===== src/rtl/kbd_ascii_decoder.sv =====
// PS/2 set-2 scan code to ASCII decoder with prefix FSM, modifier tracking and FWFT output FIFO.
// state   | meaning
// IDLE    | no prefix pending; next byte is a make, F0 or E0
// BRK     | F0 seen; next byte is a break
// EXT     | E0 seen; next byte is an extended make or F0
// EXT_BRK | E0 F0 seen; next byte is an extended break
module kbd_ascii_decoder #(
   parameter int DEPTH     = 8,
   parameter int CNT_W     = 8,
   parameter int REPEAT_EN = 1
) (
   input  logic             clk,
   input  logic             clrn,
   input  logic             scan_valid,
   input  logic [7:0]       scan_code,
   input  logic             out_ready,
   output logic             out_valid,
   output logic [7:0]       out_ascii,
   output logic             shift_on,
   output logic             caps_on,
   output logic [CNT_W-1:0] char_count,
   output logic             overflow
);

   localparam int AW = $clog2(DEPTH);
   localparam logic [AW:0] FULL_CNT = (AW+1)'(DEPTH);

   typedef enum logic [1:0] {
      ST_IDLE    = 2'd0,
      ST_BRK     = 2'd1,
      ST_EXT     = 2'd2,
      ST_EXT_BRK = 2'd3
   } state_t;

   state_t state_q, state_d;
   logic   is_make, is_brk;

   logic   shift_l_q, shift_l_d;
   logic   shift_r_q, shift_r_d;
   logic   caps_q, caps_d;
   logic   caps_held_q, caps_held_d;
   logic [255:0] held_q, held_d;

   logic       is_letter, is_digit, is_spec, mapped;
   logic [4:0] letter_idx;
   logic [3:0] digit_idx;
   logic [7:0] spec_char, digit_shift_char, char_ascii;
   logic       push_req, push_ok, pop, full;

   logic [7:0]       mem_q [DEPTH];
   logic [AW-1:0]    wptr_q, wptr_d, rptr_q, rptr_d;
   logic [AW:0]      cnt_q, cnt_d;
   logic [CNT_W-1:0] char_count_q, char_count_d;
   logic             overflow_q, overflow_d;

   // Prefix FSM
   always_comb begin
      state_d = state_q;
      is_make = 1'b0;
      is_brk  = 1'b0;
      if (scan_valid) begin
         case (state_q)
            ST_IDLE: begin
               if (scan_code == 8'hF0)      state_d = ST_BRK;
               else if (scan_code == 8'hE0) state_d = ST_EXT;
               else                         is_make = 1'b1;
            end
            ST_BRK: begin
               is_brk  = 1'b1;
               state_d = ST_IDLE;
            end
            ST_EXT: begin
               if (scan_code == 8'hF0) state_d = ST_EXT_BRK;
               else                    state_d = ST_IDLE;
            end
            ST_EXT_BRK: state_d = ST_IDLE;
            default:    state_d = ST_IDLE;
         endcase
      end
   end

   // Key classification, independent of prefix state
   always_comb begin
      is_letter  = 1'b1;
      letter_idx = 5'd0;
      case (scan_code)
         8'h1C: letter_idx = 5'd0;
         8'h32: letter_idx = 5'd1;
         8'h21: letter_idx = 5'd2;
         8'h23: letter_idx = 5'd3;
         8'h24: letter_idx = 5'd4;
         8'h2B: letter_idx = 5'd5;
         8'h34: letter_idx = 5'd6;
         8'h33: letter_idx = 5'd7;
         8'h43: letter_idx = 5'd8;
         8'h3B: letter_idx = 5'd9;
         8'h42: letter_idx = 5'd10;
         8'h4B: letter_idx = 5'd11;
         8'h3A: letter_idx = 5'd12;
         8'h31: letter_idx = 5'd13;
         8'h44: letter_idx = 5'd14;
         8'h4D: letter_idx = 5'd15;
         8'h15: letter_idx = 5'd16;
         8'h2D: letter_idx = 5'd17;
         8'h1B: letter_idx = 5'd18;
         8'h2C: letter_idx = 5'd19;
         8'h3C: letter_idx = 5'd20;
         8'h2A: letter_idx = 5'd21;
         8'h1D: letter_idx = 5'd22;
         8'h22: letter_idx = 5'd23;
         8'h35: letter_idx = 5'd24;
         8'h1A: letter_idx = 5'd25;
         default: is_letter = 1'b0;
      endcase
   end

   always_comb begin
      is_digit  = 1'b1;
      digit_idx = 4'd0;
      case (scan_code)
         8'h45: digit_idx = 4'd0;
         8'h16: digit_idx = 4'd1;
         8'h1E: digit_idx = 4'd2;
         8'h26: digit_idx = 4'd3;
         8'h25: digit_idx = 4'd4;
         8'h2E: digit_idx = 4'd5;
         8'h36: digit_idx = 4'd6;
         8'h3D: digit_idx = 4'd7;
         8'h3E: digit_idx = 4'd8;
         8'h46: digit_idx = 4'd9;
         default: is_digit = 1'b0;
      endcase
   end

   always_comb begin
      is_spec   = 1'b1;
      spec_char = 8'h00;
      case (scan_code)
         8'h29: spec_char = 8'h20;
         8'h5A: spec_char = 8'h0D;
         8'h66: spec_char = 8'h08;
         default: is_spec = 1'b0;
      endcase
   end

   always_comb begin
      case (digit_idx)
         4'd0:    digit_shift_char = 8'h29;
         4'd1:    digit_shift_char = 8'h21;
         4'd2:    digit_shift_char = 8'h40;
         4'd3:    digit_shift_char = 8'h23;
         4'd4:    digit_shift_char = 8'h24;
         4'd5:    digit_shift_char = 8'h25;
         4'd6:    digit_shift_char = 8'h5E;
         4'd7:    digit_shift_char = 8'h26;
         4'd8:    digit_shift_char = 8'h2A;
         default: digit_shift_char = 8'h28;
      endcase
   end

   assign shift_on = shift_l_q | shift_r_q;
   assign caps_on  = caps_q;
   assign mapped   = is_letter | is_digit | is_spec;

   // Registered modifiers give the pre-byte state for free
   always_comb begin
      char_ascii = spec_char;
      if (is_letter)
         char_ascii = ((shift_on ^ caps_q) ? 8'h41 : 8'h61) + {3'b000, letter_idx};
      else if (is_digit)
         char_ascii = shift_on ? digit_shift_char : (8'h30 + {4'b0000, digit_idx});
   end

   assign push_req = is_make & mapped & ((REPEAT_EN != 0) | ~held_q[scan_code]);

   always_comb begin
      shift_l_d   = shift_l_q;
      shift_r_d   = shift_r_q;
      caps_d      = caps_q;
      caps_held_d = caps_held_q;
      held_d      = held_q;
      if (is_make) begin
         if (scan_code == 8'h12) shift_l_d = 1'b1;
         if (scan_code == 8'h59) shift_r_d = 1'b1;
         if (scan_code == 8'h58) begin
            if (!caps_held_q) caps_d = ~caps_q;
            caps_held_d = 1'b1;
         end
         if (mapped) held_d[scan_code] = 1'b1;
      end
      if (is_brk) begin
         if (scan_code == 8'h12) shift_l_d   = 1'b0;
         if (scan_code == 8'h59) shift_r_d   = 1'b0;
         if (scan_code == 8'h58) caps_held_d = 1'b0;
         if (mapped) held_d[scan_code] = 1'b0;
      end
   end

   // Output FIFO, first-word-fall-through, no empty bypass
   assign out_valid = (cnt_q != '0);
   assign full      = (cnt_q == FULL_CNT);
   assign pop       = out_valid & out_ready;
   assign push_ok   = push_req & (~full | pop);
   assign out_ascii = out_valid ? mem_q[rptr_q] : 8'h00;

   always_comb begin
      wptr_d       = wptr_q;
      rptr_d       = rptr_q;
      cnt_d        = cnt_q;
      char_count_d = char_count_q;
      overflow_d   = overflow_q;
      if (push_ok) begin
         wptr_d       = wptr_q + AW'(1);
         char_count_d = char_count_q + CNT_W'(1);
      end
      if (pop) rptr_d = rptr_q + AW'(1);
      if (push_ok & ~pop)      cnt_d = cnt_q + (AW+1)'(1);
      else if (~push_ok & pop) cnt_d = cnt_q - (AW+1)'(1);
      if (push_req & full & ~pop) overflow_d = 1'b1;
   end

   always_ff @(posedge clk) begin
      if (push_ok) mem_q[wptr_q] <= char_ascii;
   end

   always_ff @(posedge clk or negedge clrn) begin
      if (!clrn) begin
         state_q      <= ST_IDLE;
         shift_l_q    <= 1'b0;
         shift_r_q    <= 1'b0;
         caps_q       <= 1'b0;
         caps_held_q  <= 1'b0;
         held_q       <= '0;
         wptr_q       <= '0;
         rptr_q       <= '0;
         cnt_q        <= '0;
         char_count_q <= '0;
         overflow_q   <= 1'b0;
      end else begin
         state_q      <= state_d;
         shift_l_q    <= shift_l_d;
         shift_r_q    <= shift_r_d;
         caps_q       <= caps_d;
         caps_held_q  <= caps_held_d;
         held_q       <= held_d;
         wptr_q       <= wptr_d;
         rptr_q       <= rptr_d;
         cnt_q        <= cnt_d;
         char_count_q <= char_count_d;
         overflow_q   <= overflow_d;
      end
   end

   assign char_count = char_count_q;
   assign overflow   = overflow_q;

endmodule


===== config.mk =====
export PLATFORM = asap7
export DESIGN_NAME = kbd_ascii_decoder
export DESIGN_NICKNAME = d
export VERILOG_FILES = /design/src/rtl/kbd_ascii_decoder.sv
export SDC_FILE = /design/constraint.sdc
export NUM_CORES = 1
export LEC_CHECK = 0
export ABC_CLOCK_PERIOD_IN_PS = 400
export BUFFER_PORTS_ARGS = -buffer_cell BUFx4_ASAP7_75t_R
export CAP_MARGIN = 20
export CORE_MARGIN = 1.5
export CORE_UTILIZATION = 35
export CORNER = BC
export DETAILED_ROUTE_END_ITERATION = 6
export SYNTH_ARGS = -nofsm -noshare
export SYNTH_HDL_FRONTEND = slang
export SYNTH_SLANG_ARGS = --single-unit
export TNS_END_PERCENT = 10

===== constraint.sdc =====
# times in ps, capacitances in fF
create_clock -name clk -period 400 [get_ports clk]
set_clock_uncertainty 15 [all_clocks]
set_input_delay 20 -clock clk [delete_from_list [all_inputs] [get_ports clk]]
set_output_delay 20 -clock clk [all_outputs]
set_load 1 [all_outputs]

### After elaboration in Yosys (flattened, before gate mapping)

Memory sizes are Yosys's and may differ from the RTL's.
Cells that the tools add are included.

* add/sub/neg operators: 7
* eq/ne operators: 49
* muxes and demuxes: 37
* bitwise logic cells: 17
* reductions and logical operators: 9

Operators with widths (number)
* $eq A8 B6 Y1 const B: 23
* $pmux W5 S25: 1
* $eq A8 B7 Y1 const B: 11
* $eq A8 B5 Y1 const B: 8
* $pmux W4 S9: 1
* $mux W8: 4
* $reduce_or A26 Y1: 1
* $mux W1: 23
* $pmux W6 S3: 1
* $eq A8 B8 Y1 const B: 2
* $reduce_or A10 Y1: 1
* $add A7 B5 Y8: 1
* $add A8 B1 Y8 const B: 1
* $mux W4: 2
* $add A6 B4 Y7 const A: 1
* $and A1 B1 Y1: 7
* $add A3 B1 Y3 const B: 2
* $mux W2: 3
* $mux W6: 1
* $pmux W2 S3: 1
* $not A1 Y1: 5
* $add A4 B1 Y4 const B: 1
* $eq A2 B2 Y1 const B: 2
* $eq A4 B4 Y1 const B: 1
* 12 further kinds: 15

* bits in registers: 25
* bits in writable memories: 64
* memory bits (read-only): 112
* input bits: 12
* word-level logic and storage cells: 131
* memories kept: 2

Memories
* (name not given): depth 16, width 7, read ports 1, clocked after Yosys merged registers in 0, write ports 0, RTL line 147 `case (digit_idx)`
* mem_q: depth 8, width 8, read ports 1, clocked after Yosys merged registers in 0, write ports 1, RTL line 50 `logic [7:0] mem_q [DEPTH];`

### Longest topological paths before layout

Gate-level depths: netlist of run 1.

* depth after elaboration: 11
* depth in mapped cells: 14
* gate-level depth less buffers: 11

### Worst setup path after synthesis of run 1

Ideal clock, no wire load.

* path type: in2reg
* from: input scan_code[5]
* to: register cnt_q[2]
* arrival: 288.2 ps
* path slack: 82.1 ps
* stages: 14
* cell sequence: BUFx3 INVx2 AND3x1 BUFx3 AOI22x1 AND4x1 AND4x2 BUFx6f AO211x2 FAx1 OR3x1 AO211x2 OA21x2 XOR2x2

* longest elaborated chain between the ends: 10
* elaborated cells between the ends (all ways): 60
* those cells by class: eq/ne: 41; mux: 8; bitwise: 7; reduce/logical: 4

RTL lines
* from (decl): RTL line 15 `input logic [7:0] scan_code,`
* $eq A8 B5 Y1 (tied with other cells): RTL line 86 `case (scan_code)`
* $reduce_or A26 Y1 (no line) (tied with other cells)
* $mux W1 (on tied branches): RTL line 86, 120, 64
* $or A1 B1 Y1 / $mux W1 (equally long branches): RTL line 163, 62
* $or A1 B1 Y1 / $mux W1 (equally long branches): RTL line 163, 61
* $and A1 B1 Y1 (*): RTL line 174 `assign push_req = is_make & mapped & ((REPEAT_EN != 0) | ~held_q[scan_code]);`
* $and A1 B1 Y1 (*): RTL line 203 `assign push_ok = push_req & (~full | pop);`
* $not A1 Y1: RTL line 218 `else if (~push_ok & pop) cnt_d = cnt_q - (AW+1)'(1);`
* $and A1 B1 Y1: RTL line 218
* $reduce_bool A2 Y1 (no line)
* to (signal assigned): RTL line 248 `cnt_q <= cnt_d;`
* to (decl): RTL line 52 `logic [AW:0] cnt_q, cnt_d;`

Mark *: on every way between the ends. The rest lies on a longest branch, timed or not.
A chain may end at the register's enable or synchronous reset.

### Worst setup path after layout of run 1

* from: register rptr_q[1]
* to: output out_ascii[5]

* longest elaborated chain between the ends: 2

RTL lines
* from (decl): RTL line 51 `logic [AW-1:0] wptr_q, wptr_d, rptr_q, rptr_d;`
* from (signal assigned): RTL line 247 `rptr_q <= rptr_d;`
* $mem_v2 Z8 W8
* $mux W8: RTL line 204 `assign out_ascii = out_valid ? mem_q[rptr_q] : 8'h00;`
* to (decl): RTL line 18 `output logic [7:0] out_ascii,`

Every way passes these cells.

==> results of run 1 <==
report_power, final:
part           switching, mW  internal [mW]  total (mW)
combinational          0.294          0.389       0.683
sequential             0.123          0.497       0.620
clock                  0.112         0.0988       0.211
how the worst min path moves through the flow:
stage / from / endpoint / depth (start not counted) / slack [ps]
finish: clrn / caps_held_q$_DFF_PN0_ / 4 / 0.3
global route: clrn / caps_held_q$_DFF_PN0_ / 4 / 0.5
CTS: scan_valid / state_q[0]$_DFFE_PN0P_ / 5 / 1
detailed placement: clrn / caps_held_q$_DFF_PN0_ / 1 / 15
global placement: clrn / state_q[1]$_DFFE_PN0P_ / 1 / 14
floorplan: clrn / caps_held_q$_DFF_PN0_ / 0 / -12
cell families (layout without fill, tap and decap cells):
family                   after synthesis  after routing  share of synthesized area
flip-flops                            81             81                      0.334
buffers and inverters                108            129                     0.0847
adder cells (fa/ha/maj)                1              1                    0.00264
XOR/XNOR                              20             20                     0.0422
other                                  2             26                    0.00113
AO/OA/AOI/OAI                        189            189                      0.282
AND/OR/NAND/NOR                      208            208                      0.254
state kept, by name, summed over array words and instances (netlist names):
name         cells
caps_held_q      1
caps_on          1
char_count       8
cnt_q            4
mem_q           56
overflow         1
rptr_q           3
shift_l_q        1
shift_r_q        1
state_q          2
wptr_q           3
cells in the mapped netlist, drive strengths merged, types with 3 or more instances:
cell	instances
INV	70
NAND2	67
DFFHQN	56
OA21	54
AND3	40
BUF	38
OA211	32
AO21	31
AND2	25
DFFASRHQN	25
OR3	22
AOI21	19
OAI21	19
AND4	16
NOR2	16
XNOR2	16
AO32	12
AO211	7
OR2	7
OR4	6
AND5	4
AO221	4
AOI22	4
XOR2	4
AOI211	3
NOR3	3
layout make-up:
| cell class | count | area [um^2] |
|---|---|---|
| clock buffers | 13 | 1.53 |
| clock inverters | 3 | 0.277 |
| fillers | 1047 | 132 |
| inverters | 70 | 3.16 |
| multi-input cells | 418 | 44.9 |
| flip-flops and latches | 81 | 25.8 |
| well taps | 108 | 3.15 |
| tie cells | 26 | 1.14 |
| repair buffers | 43 | 4.14 |
per-layer routing:
layer / GRT usage / part of all wire / wire [um]
M2: 0.151 / 0.43 / 698
M5: 0.0140 / 0.014 / 23
M4: 0.0171 / 0.082 / 133
M6: 0 / 0 / 0
M7: 0 / 0 / 0
M3: 0.115 / 0.47 / 765
metrics by stage:
step	hold slack, ps	total power, mW	utilization
CTS	1.09	1.52	0.388
global route	0.549	1.56	0.388
floorplan	-11.9	1.20	-
finish	0.290	1.51	0.388
detailed placement	14.7	1.32	0.377
global placement	13.9	1.31	0.377
worst register-to-register path, stage by stage, from the launching register on:
cell and delay (ps):
DFFASRHQNx1_ASAP7_75t_R 56, AND3x1_ASAP7_75t_R 27, NAND2x1_ASAP7_75t_R 33, AND2x2_ASAP7_75t_R 31, AO211x2_ASAP7_75t_R 25, FAx1_ASAP7_75t_R 20
OR3x1_ASAP7_75t_R 25, AO211x2_ASAP7_75t_R 17, OA21x2_ASAP7_75t_R 13, XOR2x2_ASAP7_75t_R 23
what timing repair did:
item	4_1_cts	5_1_grt
setup buffers	0	0
endpoints found under the hold margin	35	0
hold buffers	8	0
==> results, run 1 <==
- The clock reaches the later pin of the worst-skew pair after 49 ps.
- The DRC violation total after the first TritonRoute iteration is 222.
- TritonCTS built the clock tree.
- The via density per instance is 7.16.
- In this run the number of H-tree levels came out at 3.
- The placed cell count is 738.
- The worst register-to-register path ends at cnt_q[2]$_DFFE_PN0P_.
- The critical path capture point type is an output port.
- The critical path data required time is 365 ps.
- The congestion estimate from routability-driven global placement came to 0.568.
- The post-synth design cell area is 77.3 um^2.
- Sorting the synthesized cells by area gives the leading types as DFFHQNx1_ASAP7_75t_R 21%, DFFASRHQNx1_ASAP7_75t_R 12%, NAND2x1_ASAP7_75t_R 7.1%, OA21x2_ASAP7_75t_R 7.1%, OA211x2_ASAP7_75t_R 4.8%.
- Clock-pin slew was measured on the worst setup and hold paths at 20 ps.
- Detailed placement finished with a half-perimeter wire length of 1230 um.
- The nature of the critical path startpoint is a flop.
- After layout, the minimum clock period comes to 312 ps.
- The via count of the first global-routing pass is 4995.
- The worst pin sits at a relative slew slack of 0.666.
- The average routed wire per standard cell is 2.13 um.
- The core region is 217 um^2.
- The number of hold violations in the final report is 0.
- The worst endpoint data arrival time is 277 ps.
- The DRC violations left is 0.
- The number of antenna diodes in the final layout is 0.
- The max-slew violation count is 0.
- The minimum setup slack in the final design is 87.9 ps.
- Before antenna repair, the detailed router went through 4 iterations.
- The area after detailed placement is 81.7 um^2.
- The fraction of post-synthesis cell area in the top cell type by area is 0.211.
- In the synthesized netlist, the number of instances is 609.
- The cell seen most often among critical-path stages is OA211x2_ASAP7_75t_R.
- The register bit count reported by yosys is 81.
- The chip width is 17.9 um.
- For the pin with the worst max-slew slack, the measured transition is 107 ps.
- The total power divided by cell area is 18000 nW/um^2.
- The setup path with the least slack is of type reg -> out.
- Port buffering added 30 buffers.
- The overall die height is 17.9 um.
- Across every metal layer, demand over resource in global routing totals 0.0608.
- The most used flip-flop cell after synthesis is DFFHQNx1_ASAP7_75t_R.
- The number of top-level design ports is 32.
- The final standard cell count with taps included and fillers excluded is 762.
- The total clock buffers created by CTS is 9.
- The startpoint identified for the worst register-to-register timing path is cnt_q[0]$_DFFE_PN0P_.
- The cell at the root of the clock tree is BUFx4_ASAP7_75t_R.
- In the finished design, the share of the clock period the worst path needs comes to 0.780.
- The synthesis warning total is 1.
- The family with the most delay on the worst path is buffers and inverters.
- Setup repair after global routing left no endpoint under its margin.
- The class of the most critical hold timing path is in -> async.
- The proportion of synthesized chip area in sequential cells is 0.334.
- The count of nets after finishing is 662.
- The minimum setup slack among reg-to-reg paths is 103 ps.
- The most critical setup path has its endpoint at out_ascii[5].
- The worst reg-to-reg path cell count is 9.
- The number of buffers and inverters on the critical path is 3.
- Relative to the synthesized area, the layout overhead comes to 8.75%.
- Across the VDD grid, the largest voltage drop is 5540 uV.
- The number of rows in the core area is 54.
- Wires add up to 1620 um.
- Of the cells placed in the final design, the portion with a size suffix greater than 1 is 0.338.
- The flow ran to the end, and the final reports show no timing, DRC or antenna violations.
- The finished layout cell area is 84.1 um^2.
- The critical path goes through BUFx3 > INVx1 > OA211x2 > OR3x1 > OA211x2 > BUFx4.
- The total negative slack is 0 ps.
- Counting every sink on the clock net gives 81.
- The static leakage is 53.6 nW.
- For this run, the slowest stage of the critical path takes 61 ps.
- The final setup violation count is 0.
- Leaving out fill and tap cells, the most frequent cells in the layout are 65 x INVx1_ASAP7_75t_R, 63 x NAND2x1_ASAP7_75t_R, 56 x DFFHQNx1_ASAP7_75t_R, 54 x OA21x2_ASAP7_75t_R, 39 x BUFx4_ASAP7_75t_R.
- The leftover overflow at the end of global routing is 0.
- The number of distinct library cells after synthesis is 49.
- The initial utilization of the core area, before any placement, comes to 0.357.
- In this run the worst path has a maximum fanout of 20.
- The post-cts resize count is 0.
- The launch point of the critical path is rptr_q[1]$_DFFE_PN0P_.
- The proportion of synthesized flip-flops having asynchronous set or reset is 0.309.
- Static timing analysis puts the maximum clock frequency at 3.20 GHz.
- The max-cap violation count is 0.
- The global-route wire length before repair is 2530 um.
- The largest individual stage delay along the critical path comes from the cell DFFASRHQNx1_ASAP7_75t_R.
- At the placement stage, the worst setup path has a slack of 61.4 ps.
- The total stage count of the critical path is 6.
- The average cell area after synthesis is 0.127 um^2.
- The number of vias after detailed routing is 5459.
- The biggest area contributor in the post-synthesis netlist is DFFHQNx1_ASAP7_75t_R.
- The die outline area is 319 um^2.
- The number of nets still failing antenna checks after routing is 0.
- The library cell used most frequently in the layout, excluding fill and tap cells, is INVx1_ASAP7_75t_R.
- The largest net degree at the start of global routing is 34.
- In this run the deepest clock path goes through 2 buffers.
Power figures use the tool's default switching activity.
==> run 2: changes to the inputs <==
--- a/config.mk
+++ b/config.mk
@@ -5,7 +5,7 @@
 export SDC_FILE = /design/constraint.sdc
 export NUM_CORES = 1
 export LEC_CHECK = 0
-export ABC_CLOCK_PERIOD_IN_PS = 400
+export ABC_CLOCK_PERIOD_IN_PS = 290
 export BUFFER_PORTS_ARGS = -buffer_cell BUFx4_ASAP7_75t_R
 export CAP_MARGIN = 20
 export CORE_MARGIN = 1.5
==> constraint.sdc (replaced) <==
# times in ps, capacitances in fF
create_clock -name clk -period 290 [get_ports clk]
set_clock_uncertainty 15 [all_clocks]
set_input_delay 14.5 -clock clk [delete_from_list [all_inputs] [get_ports clk]]
set_output_delay 14.5 -clock clk [all_outputs]
set_load 1 [all_outputs]
==> run 2 against run 1 <==
Final cell count increased by 7.7%; clock-buffer cell count decreased by 2; first-iteration DRC count decreased by 36%; via count increased by 4.7%; critical endpoint is now out_ascii[0]; largest cell class unchanged.
==> results, run 2 (same netlist as run 1, synthesis figures left out) <==
- The chip width is 17.9 um (unchanged).
- The core area came to 217 um^2 (unchanged).
- The total number of H-tree levels was 3 (unchanged).
- The final standard cell count with taps included and fillers excluded is 821 (+7.7%).
- Setup repair after global routing left no endpoint under its margin.
- The initial cell density of the core is 0.357 (unchanged).
- The DRC violations left is 0 (unchanged).
- The sum of M4 wire segment lengths after detailed routing came to 101 um (-24%).
- STA classifies the critical path endpoint as an output port.
- The max-slew violation count is 0 (unchanged).
- The flip-flop count of the largest register, all copies and words added is 56 (unchanged).
- The share of total power in the clock network is 0.146 (+0.007).
- The fmax is 3.60 GHz.
- The largest net degree at the start of global routing was 26 (-24%).
- The number of rows in the core area is 54 (unchanged).
- The pin slew with the least headroom to its limit is 97.2 ps (-9.74 ps).
- The via count of the first global-routing pass is 5358 (+7.3%).
- The worst register-to-register path ends at cnt_q[2]$_DFFE_PN0P_.
- The run finished with clean final reports.
- The number of vias after detailed routing is 5715 (+4.7%).
- The detailed-router iteration count before antenna repair is 4 (unchanged).
- The post-cts resize count is 0 (unchanged).
- The M3 layer wire length in the routed design is 846 um (+11%).
- The DRC violation total after the first TritonRoute iteration was 141 (-36%).
- The number of nets still failing antenna checks after routing is 0 (unchanged).
- The insertion delay to the later sink of the worst-skew pair was 50 ps (about the same).
- The overall die height is 17.9 um (unchanged).
- The fraction of power spent switching nets came to 0.350 (+0.000652).
- The final HPWL from detailed placement is 1320 um (+7.1%).
- The static leakage is 59.7 nW (+11%).
- The worst endpoint data arrival time is 248 ps (-29 ps).
- The placed cell count was 790 (+7.0%).
- The finished layout cell area came to 90.0 um^2 (+7.1%).
- The worst setup path is launched from a flop.
- The number of top-level design ports is 32 (unchanged).
- The minimum hold slack is 2.63 ps (+2.34 ps).
- The final setup violation count is 0 (unchanged).
- The power dissipated by switching net loads is 754 uW (+43%).
- The area after detailed placement is 86.7 um^2 (+6.1%).
- The class of the most critical hold timing path is in -> reg.
- The worst ir drop on vdd is 7300 uV (+32%).
- The clock input transition at the sequential cells of the worst setup and hold paths was 21 ps (about the same).
- The maximum clock insertion buffer count was 2 (unchanged).
- The antenna diode count is 0 (unchanged).
- The category of the critical setup timing path is reg -> out.
- The final routed wirelength across all metal layers is 1680 um (+4.0%).
- The proportion of power drawn by flip-flops and latches is 0.389 (-0.021).
- The leftover overflow at the end of global routing is 0 (unchanged).
- The peak fanout along the critical path is 21 (+5.0%).
- Leaving out fill and tap cells, the most frequent cells in the layout are 65 x INVx1_ASAP7_75t_R, 63 x NAND2x1_ASAP7_75t_R, 56 x DFFHQNx1_ASAP7_75t_R, 54 x OA21x2_ASAP7_75t_R, 52 x BUFx3_ASAP7_75t_R.
- The end point of the most critical hold path is shift_r_q$_DFF_PN0_.
- The register with the highest flop count is mem_q.
- The design internal power is 1.40 mW (+42%).
- The share of power burned in combinational logic is 0.465 (+0.014).
- The wire length on M2 is 706 um (+1.1%).
- Dividing the final minimum period by the clock period gives 0.958.
- The worst reg-to-reg path cell count came to 9 (unchanged).
- The most frequent standard cell in the layout excluding fill and tap cells is INVx1_ASAP7_75t_R.
- The placer's final routability congestion estimate is 0.588 (+3.5%).
- Counting I/O delays and the setup requirement, the final critical path takes 278 ps.
- The worst slew margin relative to its limit is 0.696 (+0.0304).
- The detailed router used layers up to and including M5.
- The total clock buffers created by CTS was 9 (unchanged).
- The number of cells on the worst hold path is 6.
- The ratio of cells with drive above 1 in the final layout came to 0.393 (+0.0548).
- The number of buffers added on ports came to 30 (unchanged).
- The die outline area is 319 um^2 (unchanged).
- The max-cap violation count is 0 (unchanged).
- The area growth from synthesis to layout is 16.5%.
- The total power divided by cell area came to 23900 nW/um^2 (+33%).
- The minimum setup slack among reg-to-reg paths is 28 ps (-75 ps).
- The average routed wire per standard cell is 2.05 um (-3.5%).
- The global-route wire length before repair is 2680 um (+6.1%).
- The sink count of the clock tree was 81 (unchanged).
- The global-route total usage across every layer is 0.0641 (+0.00331).
- The worst hold path begins at scan_valid.
- The clock tree from TritonCTS is done.
- The tree is rooted in a BUFx4_ASAP7_75t_R.
- The number of hold violations in the final report is 0 (unchanged).
- The worst register-to-register path begins at cnt_q[1]$_DFFE_PN0P_.
- The critical path data required time is 261 ps (-104 ps).
- The count of nets after finishing is 721 (+8.9%).
- The via density per instance is 6.96 (-2.8%).
==> run 2: cell types whose count changed in the layout (fill, tap and decap cells not counted), sizes merged <==
cell,previous run,this run
CKINVDC,0,1
BUF,56,113
INV,73,74
==> run 2: worst max-delay path by stage <==
stage | start | endpoint | slack, ps | cells past startpoint
after global placement | scan_code[6] | cnt_q[2]$_DFFE_PN0P_ | -2 | 13
after floorplan | scan_code[5] | cnt_q[2]$_DFFE_PN0P_ | -11 | 14
after global routing | rptr_q[1]$_DFFE_PN0P_ | out_ascii[0] | 5 | 5
after detailed placement | scan_code[6] | cnt_q[2]$_DFFE_PN0P_ | -4 | 12
final | rptr_q[1]$_DFFE_PN0P_ | out_ascii[0] | 12 | 5
after CTS | rptr_q[0]$_DFFE_PN0P_ | out_ascii[3] | 5 | 6
==> run 2: repair_timing <==
| item | in CTS | in global routing |
|---|---|---|
| hold endpoints to repair | 35 | 1 |
| setup buffers | 0 | 1 |
| setup endpoints to repair | 0 | 3 |
| hold buffers | 13 | 1 |
==> run 2: final cells by class <==
class / count / area, um^2
Tie cell: 26 / 1.14
Clock buffer: 11 / 1.47
Timing Repair Buffer: 102 / 9.51
Inverter: 70 / 3.21
Clock inverter: 5 / 0.729
Sequential cell: 81 / 25.8
Fill cell: 1103 / 126
Multi-Input combinational cell: 418 / 45.0
Tap cell: 108 / 3.15
==> run 2: metrics by stage <==
stage | setup TNS [ps] | utilization | setup slack, ps | power [mW]
after floorplan | -11.3 | - | -11.3 | 1.65
after global placement | -1.87 | 0.400 | -1.87 | 1.84
after detailed placement | -3.86 | 0.400 | -3.86 | 1.85
after CTS | 0 | 0.415 | 5.46 | 2.16
after global routing | 0 | 0.416 | 5.13 | 2.23
final | 0 | 0.416 | 12.2 | 2.15
==> run 2: worst max-delay path: stages, from the launching register on <==
cell                     delay (ps)
DFFASRHQNx1_ASAP7_75t_R          60
BUFx3_ASAP7_75t_R                34
OA211x2_ASAP7_75t_R              36
OR3x1_ASAP7_75t_R                20
OA211x2_ASAP7_75t_R              26
BUFx4_ASAP7_75t_R                19
==> run 2: routing by layer <==
metal	GRT usage	vias to the layer above
M1	-	2284
M2	0.149	3141
M3	0.133	259
M4	0.0121	31
M5	0.0160	0
M6	0	0
M7	0	-
==> run 2: power by group through the flow <==
stage	clock [mW]	sequential (mW)	combinational, mW
finish	0.314	0.838	1.00
global route	0.331	0.849	1.05
CTS	0.318	0.845	0.993
detailed placement	0	0.863	0.986
global placement	0	0.860	0.977
floorplan	0	0.814	0.841
==> run 3: changes to the inputs <==
--- a/config.mk
+++ b/config.mk
@@ -5,13 +5,13 @@
 export SDC_FILE = /design/constraint.sdc
 export NUM_CORES = 1
 export LEC_CHECK = 0
-export ABC_CLOCK_PERIOD_IN_PS = 290
 export BUFFER_PORTS_ARGS = -buffer_cell BUFx4_ASAP7_75t_R
 export CAP_MARGIN = 20
 export CORE_MARGIN = 1.5
 export CORE_UTILIZATION = 35
 export CORNER = BC
 export DETAILED_ROUTE_END_ITERATION = 6
+export PLACE_DENSITY_LB_ADDON = 0.2
 export SYNTH_ARGS = -nofsm -noshare
 export SYNTH_HDL_FRONTEND = slang
 export SYNTH_SLANG_ARGS = --single-unit
==> run 3 against run 2 <==
Register-to-register slack hardly changed; sequential cell count stayed put; global-route usage hardly changed; die area stayed put; clock power is 4% lower; fmax is 2.9% higher; hold slack better by 0.44 ps; critical path type unchanged; highest routed layer unchanged.
==> results, run 3 (same netlist as run 1, synthesis figures left out) <==
- The run finished with clean final reports.
- The minimum hold slack is 3.08 ps (+0.441 ps).
- The post-cts resize count was 0 (unchanged).
- The global-route total usage across every layer came to 0.0646 (+0.000453).
- The area after detailed placement is 87.7 um^2 (+1.2%).
- The final standard cell count with taps included and fillers excluded is 835 (+1.7%).
- STA classifies the critical path endpoint as an output port.
- The worst reg-to-reg path cell count came to 9 (unchanged).
- The number of hold violations in the final report is 0 (unchanged).
- The number of top-level design ports was 32 (unchanged).
- The tightest min-delay check is of the in -> reg type.
- The M2 track demand over resource in global routing came to 0.150 (+0.000510).
- The destination of the worst register-to-register timing path is cnt_q[2]$_DFFE_PN0P_.
- The antenna diode count is 0 (unchanged).
- The worst setup path is of the reg -> out kind.
- Ranked by flip-flop count, first place goes to mem_q.
- The pin slew with the least headroom to its limit was 92.3 ps (-4.88 ps).
- In this run the clock root is driven by a BUFx4_ASAP7_75t_R.
- The maximum clock insertion buffer count is 2 (unchanged).
- The final worst-path cycle share is 0.931 (-0.0271).
- The average routed wire per standard cell was 2.04 um (-0.63%).
- The minimum setup slack among reg-to-reg paths came to 27 ps (about the same).
- The total clock buffers created by CTS is 9 (unchanged).
- The clock period minus worst slack came to 270 ps (-7.87 ps).
- The M4 global-route usage is 0.0176 (+0.00546).
- The static leakage was 60.9 nW (+2.1%).
- The insertion delay to the later sink of the worst-skew pair is 49 ps (about the same).
- For hold timing, the worst endpoint is cnt_q[1]$_DFFE_PN0P_.
- The area growth from synthesis to layout is 17.9%.
- The number of vias after detailed routing came to 5799 (+1.5%).
- The total power draw is 2.17 mW (+0.97%).
- The placer's final routability congestion estimate is 0.567 (-3.5%).
- The overall die height is 17.9 um (unchanged).
- The final setup violation count was 0 (unchanged).
- The fmax came to 3.70 GHz (+2.9%).
- The finished layout cell area is 91.2 um^2 (+1.2%).
- The nature of the critical path startpoint is a flop.
- The final routed wirelength across all metal layers is 1700 um (+1.1%).
- The number of buffers added on ports came to 30 (unchanged).
- The peak fanout along the critical path was 16 (-24%).
- The ratio of cells with drive above 1 in the final layout came to 0.404 (+0.0117).
- The detailed-router iteration count before antenna repair was 4 (unchanged).
- The placed cell count came to 800 (+1.3%).
- The core area is 217 um^2 (unchanged).
- The via density per instance came to 6.94 (-0.23%).
- The global-route wire length before repair came to 2690 um (+0.45%).
- The number of rows in the core area is 54 (unchanged).
- The worst ir drop on vdd is 7710 uV (+5.6%).
- The initial cell density of the core was 0.357 (unchanged).
- The busiest metal layer after global routing is M2.
- The post-place setup slack is -8.93 ps (-5.07 ps).
- The most frequent standard cell in the layout excluding fill and tap cells is INVx1_ASAP7_75t_R.
- The chip width is 17.9 um (unchanged).
- The number of nets still failing antenna checks after routing is 0 (unchanged).
- The max-slew violation count came to 0 (unchanged).
- The launch point of the worst hold path is out_ready.
- Setup repair after global routing left no endpoint under its margin.
- The number of cells on the worst hold path was 5 (-1).
- The total power divided by cell area came to 23900 nW/um^2 (-0.26%).
- The sink count of the clock tree is 81 (unchanged).
- The leftover overflow at the end of global routing is 0 (unchanged).
- The clock input transition at the sequential cells of the worst setup and hold paths came to 20 ps (about the same).
- The die outline area was 319 um^2 (unchanged).
- The via count of the first global-routing pass is 5350 (-0.15%).
- The clock tree from TritonCTS is done.
- The DRC violations left is 0 (unchanged).
- In the layout the commonest cells are 65 x INVx1_ASAP7_75t_R, 64 x BUFx3_ASAP7_75t_R, 63 x NAND2x1_ASAP7_75t_R, 56 x DFFHQNx1_ASAP7_75t_R, 54 x OA21x2_ASAP7_75t_R.
- The worst register-to-register path begins at cnt_q[1]$_DFFE_PN0P_.
- The largest net degree at the start of global routing is 26 (unchanged).
- The routing usage on M3 is 0.133 (-0.000744).
- The total negative slack is 0 ps (unchanged).
- The critical path data required time is 261 ps (about the same).
- The worst slew margin relative to its limit is 0.712 (+0.0153).
- The launch point of the critical path is rptr_q[1]$_DFFE_PN0P_.
- The DRC violation total after the first TritonRoute iteration is 166 (+18%).
- The count of nets after finishing is 735 (+1.9%).
- The total number of H-tree levels was 3 (unchanged).
- The max-cap violation count was 0 (unchanged).
- The minimum setup slack in the final design is 20.0 ps (+7.87 ps).
- The post-layout utilization of the core was 0.421 (+0.00512).
- The flip-flop count of the largest register, all copies and words added is 56 (unchanged).
- The final HPWL from detailed placement is 1330 um (+1.2%).
- The worst endpoint data arrival time is 240 ps (-8 ps).
[run 3: cell count changes in the layout (fill, tap and decap cells not counted), sizes merged]
cell and delta:
BUF +14, CKINVDC -1, INV +1
[run 3: what timing repair did]
| item | in CTS | in global routing |
|---|---|---|
| hold buffers | 13 | 0 |
| setup buffers | 0 | 6 |
| endpoints found under the hold margin | 35 | 0 |
| setup endpoints to repair | 0 | 4 |
[run 3: power breakdown]
part	leakage, nW	internal (mW)	switching (mW)	total (mW)
sequential	10.7	0.686	0.151	0.837
clock	1.54	0.139	0.161	0.300
combinational	48.7	0.601	0.437	1.04
total	60.9	1.43	0.749	2.17
[run 3: worst max-delay path, cell delays in order (launching register included)]
cell and delay, ps:
DFFASRHQNx1_ASAP7_75t_R 48, BUFx3_ASAP7_75t_R 19, BUFx3_ASAP7_75t_R 25, NAND2x1_ASAP7_75t_R 8
OA211x2_ASAP7_75t_R 26, AO21x1_ASAP7_75t_R 18, OA211x2_ASAP7_75t_R 23, BUFx4_ASAP7_75t_R 19
[run 3: worst max-delay path by stage]
stage / slack, ps / to
finish: 20 / out_ascii[5]
global placement: -7 / cnt_q[2]$_DFFE_PN0P_
floorplan: -11 / cnt_q[2]$_DFFE_PN0P_
global route: 11 / out_ascii[5]
detailed placement: -9 / cnt_q[2]$_DFFE_PN0P_
CTS: 1 / out_ascii[3]
[run 3: area by class of cell]
class | instances | area [um^2]
multi-input cells | 418 | 45.0
inverters | 70 | 3.21
flip-flops and latches | 81 | 25.8
fillers | 1079 | 125
repair buffers | 116 | 10.9
tie cells | 26 | 1.14
clock inverters | 5 | 0.423
clock buffers | 11 | 1.47
well taps | 108 | 3.15
[run 3: layer usage]
layer  wire length [um]  share of wire
M2                  701           0.41
M3                  853           0.50
M4                  121          0.071
M5                   27          0.016
M6                    0              0
M7                    0              0
